$ cat src/rtl/spi_pkg.sv
// Shared definitions for the SPI command host and its client.
// Latency: n/a (types and constants only).
// Backpressure: n/a.
package spi_pkg;

   typedef enum logic [2:0] {
      IDLE,
      LOW,
      HIGH,
      HOLD,
      GAP
   } spi_host_state_t;

   localparam int SPI_CMD_WIDTH = 4;
   localparam bit SPI_MSB_FIRST = 1'b1;

endpackage

$ cat src/rtl/spi_phase_timer.sv
// Phase timer: counts CLK_DIV cycles per SPI phase and flags the final cycle.
// Latency: phase_end_o is high in the CLK_DIV-th cycle after restart_i.
// Backpressure: none; restart_i reloads the counter unconditionally.
module spi_phase_timer #(
   parameter int CLK_DIV = 8
) (
   input  logic clk_i,
   input  logic rst_i,
   input  logic restart_i,
   output logic phase_end_o,
   output logic phase_pre_o
);

   localparam int CNT_W = $clog2(CLK_DIV + 1);
   localparam logic [CNT_W-1:0] LOAD = CNT_W'(CLK_DIV - 1);

   logic [CNT_W-1:0] cnt_q;

   // Down-count from CLK_DIV-1 to zero and park there until the next restart.
   always_ff @(posedge clk_i) begin
      if (!rst_i) begin
         cnt_q <= LOAD;
      end else if (restart_i) begin
         cnt_q <= LOAD;
      end else if (cnt_q != '0) begin
         cnt_q <= cnt_q - CNT_W'(1);
      end
   end

   // phase_pre_o lets the host register outputs that must appear in the last cycle.
   assign phase_end_o = (cnt_q == '0);
   assign phase_pre_o = (cnt_q == CNT_W'(1));

endmodule

$ cat src/rtl/spi_host.sv
// SPI mode-0 host: serialises one command word per frame on spi_clk/mosi under cs.
// Latency: cs falls the cycle after accept; frame lasts (2*CMD_WIDTH+2)*CLK_DIV cycles.
// Backpressure: cmd_ready is high only in IDLE; no buffering of further commands.
module spi_host
   import spi_pkg::*;
#(
   parameter int CMD_WIDTH = SPI_CMD_WIDTH,
   parameter int CLK_DIV   = 8
) (
   input  logic                 clk,
   input  logic                 rst,
   input  logic [CMD_WIDTH-1:0] cmd_data,
   input  logic                 cmd_valid,
   output logic                 cmd_ready,
   output logic                 busy,
   output logic                 done,
   output logic                 spi_clk,
   output logic                 mosi,
   output logic                 cs
);

   localparam int BIT_W = $clog2(CMD_WIDTH + 1);

   spi_host_state_t      state_q;
   logic [CMD_WIDTH-1:0] sreg_q;
   logic [CMD_WIDTH-1:0] sreg_d;
   logic [BIT_W-1:0]     bit_cnt_q;
   logic                 cmd_ready_q;
   logic                 busy_q;
   logic                 done_q;
   logic                 spi_clk_q;
   logic                 mosi_q;
   logic                 cs_q;
   logic                 accept;
   logic                 restart;
   logic                 phase_end;
   logic                 phase_pre;

   assign accept = (state_q == IDLE) && cmd_valid && cmd_ready_q;

   // Every non-IDLE state leaves on phase_end, so the timer restarts on any state change.
   assign restart = (state_q == IDLE) ? accept : phase_end;

   // Next shift-register contents when advancing to the following bit.
   assign sreg_d = SPI_MSB_FIRST ? (sreg_q << 1) : (sreg_q >> 1);

   spi_phase_timer #(
      .CLK_DIV(CLK_DIV)
   ) u_timer (
      .clk_i      (clk),
      .rst_i      (rst),
      .restart_i  (restart),
      .phase_end_o(phase_end),
      .phase_pre_o(phase_pre)
   );

   // Frame FSM; all outputs are registered and change together with the state.
   always_ff @(posedge clk) begin
      if (!rst) begin
         state_q     <= IDLE;
         sreg_q      <= '0;
         bit_cnt_q   <= '0;
         cmd_ready_q <= 1'b0;
         busy_q      <= 1'b0;
         done_q      <= 1'b0;
         spi_clk_q   <= 1'b0;
         mosi_q      <= 1'b0;
         cs_q        <= 1'b1;
      end else begin
         done_q <= 1'b0;
         case (state_q)
            IDLE: begin
               cs_q      <= 1'b1;
               spi_clk_q <= 1'b0;
               if (accept) begin
                  state_q     <= LOW;
                  sreg_q      <= cmd_data;
                  bit_cnt_q   <= BIT_W'(CMD_WIDTH - 1);
                  cmd_ready_q <= 1'b0;
                  busy_q      <= 1'b1;
                  cs_q        <= 1'b0;
                  mosi_q      <= SPI_MSB_FIRST ? cmd_data[CMD_WIDTH-1] : cmd_data[0];
               end else begin
                  cmd_ready_q <= 1'b1;
               end
            end
            LOW: begin
               if (phase_end) begin
                  state_q   <= HIGH;
                  spi_clk_q <= 1'b1;
               end
            end
            HIGH: begin
               if (phase_end) begin
                  spi_clk_q <= 1'b0;
                  if (bit_cnt_q != '0) begin
                     // Data moves only with the falling spi_clk edge.
                     state_q   <= LOW;
                     sreg_q    <= sreg_d;
                     mosi_q    <= SPI_MSB_FIRST ? sreg_d[CMD_WIDTH-1] : sreg_d[0];
                     bit_cnt_q <= bit_cnt_q - BIT_W'(1);
                  end else begin
                     state_q <= HOLD;
                  end
               end
            end
            HOLD: begin
               if (phase_end) begin
                  state_q <= GAP;
                  cs_q    <= 1'b1;
                  // A one-cycle GAP is also its last cycle.
                  done_q  <= (CLK_DIV == 1);
               end
            end
            GAP: begin
               if (phase_end) begin
                  state_q     <= IDLE;
                  busy_q      <= 1'b0;
                  cmd_ready_q <= 1'b1;
               end else if (phase_pre) begin
                  done_q <= 1'b1;
               end
            end
            default: begin
               state_q     <= IDLE;
               busy_q      <= 1'b0;
               cmd_ready_q <= 1'b0;
               cs_q        <= 1'b1;
               spi_clk_q   <= 1'b0;
            end
         endcase
      end
   end

   assign cmd_ready = cmd_ready_q;
   assign busy      = busy_q;
   assign done      = done_q;
   assign spi_clk   = spi_clk_q;
   assign mosi      = mosi_q;
   assign cs        = cs_q;

endmodule

$ cat config.mk
export PLATFORM = ihp-sg13g2
export DESIGN_NAME = spi_host
export DESIGN_NICKNAME = d
export VERILOG_FILES = /design/src/rtl/spi_pkg.sv /design/src/rtl/spi_phase_timer.sv /design/src/rtl/spi_host.sv
export SDC_FILE = /design/constraint.sdc
export NUM_CORES = 1
export LEC_CHECK = 0
export BUFFER_PORTS_ARGS = -buffer_cell sg13g2_buf_4
export CAP_MARGIN = 15
export CORE_UTILIZATION = 35
export CTS_CLUSTER_SIZE = 5
export DETAILED_ROUTE_END_ITERATION = 12
export GPL_TIMING_DRIVEN = 0
export RECOVER_POWER = 100
export SYNTH_ARGS = -nofsm -noshare
export SYNTH_HDL_FRONTEND = slang
export SYNTH_HIERARCHICAL = 1
export SYNTH_SLANG_ARGS = --single-unit
$ cat constraint.sdc
create_clock -name clk -period 1.4 [get_ports clk]
set_input_delay 0 -clock clk [delete_from_list [all_inputs] [get_ports clk]]
set_output_delay 0 -clock clk [all_outputs]
set_load 0.05 [all_outputs]
==> flow_metrics.py <==
metrics = {
    "status": {
        "status": "finished clean",
    },
    "worst_setup_path": {
        "cp.depth": 8,
        "crit_family": "simple AND/OR/NAND/NOR gates",
        "worstPathRequired_ns": 1.47,
        "cpMostUsedCell": "buf_2",
        "slowest_delay_ns": 0.21,
        "r2r_start": "u_timer/cnt_q[1]$_SDFFE_PP1P_",
        "worstPathCellList": "nor3_2, nor2b_2, nand2_2, a221oi_1, buf_2, buf_2, mux2_1, and2_1",
        "cp_num_buf_inv": 2,
        "cp.arrival_ns": 1.35,
        "cp_max_fo": 8,
        "worstSetupStartpoint": "u_timer/cnt_q[1]$_SDFFE_PP1P_",
        "crit_type": "flip-flop to flip-flop",
        "cp_slowest_cell": "dfrbpq_2",
        "endpoint_kind": "flip-flop",
        "cp-start-kind": "flip-flop",
        "r2r_cells": 8,
    },
    "floorplan": {
        "tap_cells": 0,
        "start_util": 0.378,
        "die_y_um": 108,
        "core_area_sq_mm": 0.00490,
        "fp.dieW_um": 108,
        "dieArea_sq_mm": 0.0116,
        "ios": 13,
        "num_rows": 18,
    },
    "synth": {
        "synth_area_sq_mm": 0.00185,
        "synth_compound_area_frac": 0.132,
        "synth_comb_area_leader": "simple AND/OR/NAND/NOR gates",
        "syn_inst": 115,
        "synth_flop_cell": "dfrbpq_1",
        "avgSynthCellArea_sq_um": 16.1,
        "synth-xor-area-share": 0.00784,
        "ys_seq_elements": 19,
        "synth-simple-area-share": 0.290,
        "yosysTopAreaCellShare": 0.503,
        "synth_cell_types": 28,
        "yosys.area.top_type": "dfrbpq_1",
        "yosysSeqAreaShare": 0.503,
        "yosysWarnings": 4,
        "synthMuxAreaShare": 0.00980,
        "synth_area_leaders": "dfrbpq_1 (50%), o21ai_1 (6.4%), nor2_1 (4.3%)",
    },
    "global_routing": {
        "grt_max_degree": 9,
        "track_usage": 0.0410,
        "antenna_found_initial": 0,
        "gr-total-overflow": 0,
        "grt_pass1_vias": 940,
        "grt_first_pass_wirelength_mm": 5.21,
    },
    "timing": {
        "rsz0062_at_grt": "false",
        "finalHoldViolCount": 0,
        "setup_ws_ns": 0.127,
        "slew_violations": 0,
        "min_period_ns": 1.27,
        "relSlewSlack": 0.911,
        "timing.setup.tns_ns": 0,
        "period_share": 0.909,
        "drv_fanout": 0,
        "finalSetupViolations": 0,
        "max_freq_mhz": 785,
        "tightest_slew_ns": 0.223,
        "hold_slack_ns": 0.0887,
        "finClkSkew_ns": 0.00257,
    },
    "placement": {
        "place_congestion": 0.470,
        "port_buffers": 12,
        "dpl.hpwl_mm": 2.30,
        "pre_cts_ws_ns": 0.0164,
    },
    "cts": {
        "clkLatencyLatePin_ns": 0.18,
        "tritoncts": "built",
        "cts_buffer_depth": 2,
        "path_clk_slew_ns": 0.04,
        "htreeDepth": 2,
        "cts_root_buf": "buf_4",
        "clock-sinks": 19,
        "cts_setup_buffers": 0,
        "cts_buffers": 5,
    },
    "power": {
        "p_int_uw": 936,
        "pwr-share-seq": 0.683,
        "switching_share": 0.171,
        "power_frac_comb": 0.095,
        "clockPowerShare": 0.222,
        "leakage_nw": 173,
        "peakVddDrop_v": 0.00296,
        "p_sw_uw": 193,
        "power_density_mw_per_mm2": 503,
    },
    "detailed_routing": {
        "wirelength_mm": 2.99,
        "drc": 0,
        "routedWlPerCell_um": 19.0,
        "drt_iter0_markers": 43,
        "vias_per_cell": 5.47,
        "num_vias": 859,
        "drtPass1Iterations": 4,
        "antenna_left": 0,
    },
    "finish": {
        "final_layout_size_suffix_gt1_frac": 0.121,
        "area_growth_pct": 21.3,
        "post-route-util": 0.458,
        "antenna_cells": 0,
        "fin_nets": 165,
    },
    "hold_path": {
        "whs_path_depth": 4,
        "min_path_type": "input port to flip-flop",
        "hp-start": "cmd_data[3]",
    },
    "flow_run": {
        "timing.max_cap.violations": 0,
    },
}
==> cell type report <==
class                      instances  area (sq um)
fill                             308          2650
sequential                        19           933
multi-input combinational         84           818
timing repair buffer              19           203
tie                               19           138
clock buffer                       5          72.6
buffer                             6          52.6
inverter                           4          21.8
clock inverter                     1          5.44
==> per-layer routing <==
layer | vias up | global-route usage | wire length [um]
Metal5 | - | 0 | 4
Metal1 | 474 | - | -
Metal3 | 6 | 0.0724 | 1470
Metal2 | 377 | 0.0940 | 1500
Metal4 | 2 | 0 | 12
==> through the flow <==
| stage | cell area [sq um] | total power [mW] | std cells |
|---|---|---|---|
| after floorplan | 1970 | 0.853 | 132 |
| after global placement | 2150 | 0.887 | 144 |
| after detailed placement | 2180 | 0.892 | 149 |
| after CTS | 2300 | 1.15 | 157 |
| after global routing | 2240 | 1.18 | 157 |
| final | 2240 | 1.13 | 157 |
==> Yosys cell counts (all sizes together) (2+ instances only) <==
| cell | number |
|---|---|
| nand3b | 4 |
| nand2b | 7 |
| o21ai | 13 |
| and2 | 2 |
| a21oi | 7 |
| tiehi | 2 |
| or2 | 3 |
| dfrbpq | 19 |
| a21o | 3 |
| buf | 6 |
| nor2b | 5 |
| nor2 | 11 |
| nand3 | 7 |
| nor3 | 7 |
| nand2 | 4 |
| inv | 4 |
| and3 | 5 |
==> worst paths after layout <==
path / endpoint / slack [ns]
setup / recovery: bit_cnt_q[0]$_SDFFE_PN0P_ / 0.13
hold / removal: mosi$_SDFFE_PN0P_ / 0.09
setup reg to reg: bit_cnt_q[0]$_SDFFE_PN0P_ / 0.13
hold reg to reg: mosi$_SDFFE_PN0P_ / 0.31
==> cells by family after synthesis <==
kind of cell | Yosys count
other | 2
AOI/OAI and AO/OA | 25
and+or+nand+nor | 57
xor gates and xnor gates | 1
DFF | 19
muxes | 1
buffers and inverters | 10
==> tightest hold or removal path: stages <==
cell and delay, ns:
buf_4 0.06, o21ai_1 0.03, and3_1 0.12, nor3_1 0.03
==> power groups by stage <==
stage / registers [mW] / logic (mW) / clock network (mW)
floorplan: 0.790 / 0.0637 / 0
CTS: 0.771 / 0.117 / 0.259
global route: 0.773 / 0.120 / 0.282
finish: 0.771 / 0.107 / 0.251
detailed placement: 0.780 / 0.113 / 0
global placement: 0.778 / 0.109 / 0
==> placed cells by master (no fill, tap or decap), types with 4 or more instances in the layout <==
master    instances
a21oi_1           7
nor2_1           11
buf_1            13
inv_1             5
nand3b_1          4
nand3_1           7
dfrbpq_1         18
tiehi            19
o21ai_1          13
and3_1            5
nor3_1            6
nor2b_1           4
nand2b_1          7
buf_4            12
==> registers in the layout, indices dropped and copies added (netlist names) <==
name,cells
bit_cnt_q,3
busy,1
cmd_ready,1
cs,1
done,1
mosi,1
spi_clk,1
sreg_q,3
state_q,3
u_timer/cnt_q,4
==> timing repair <==
action                                 4_1_cts  5_1_grt
endpoints found under the hold margin        3        0
setup endpoints to repair                    2        8
hold buffers                                 2        0
pin swaps                                    0        1
gates resized for setup                      1        4
gates cloned                                 0        0
(Power assumes the default switching activity.)
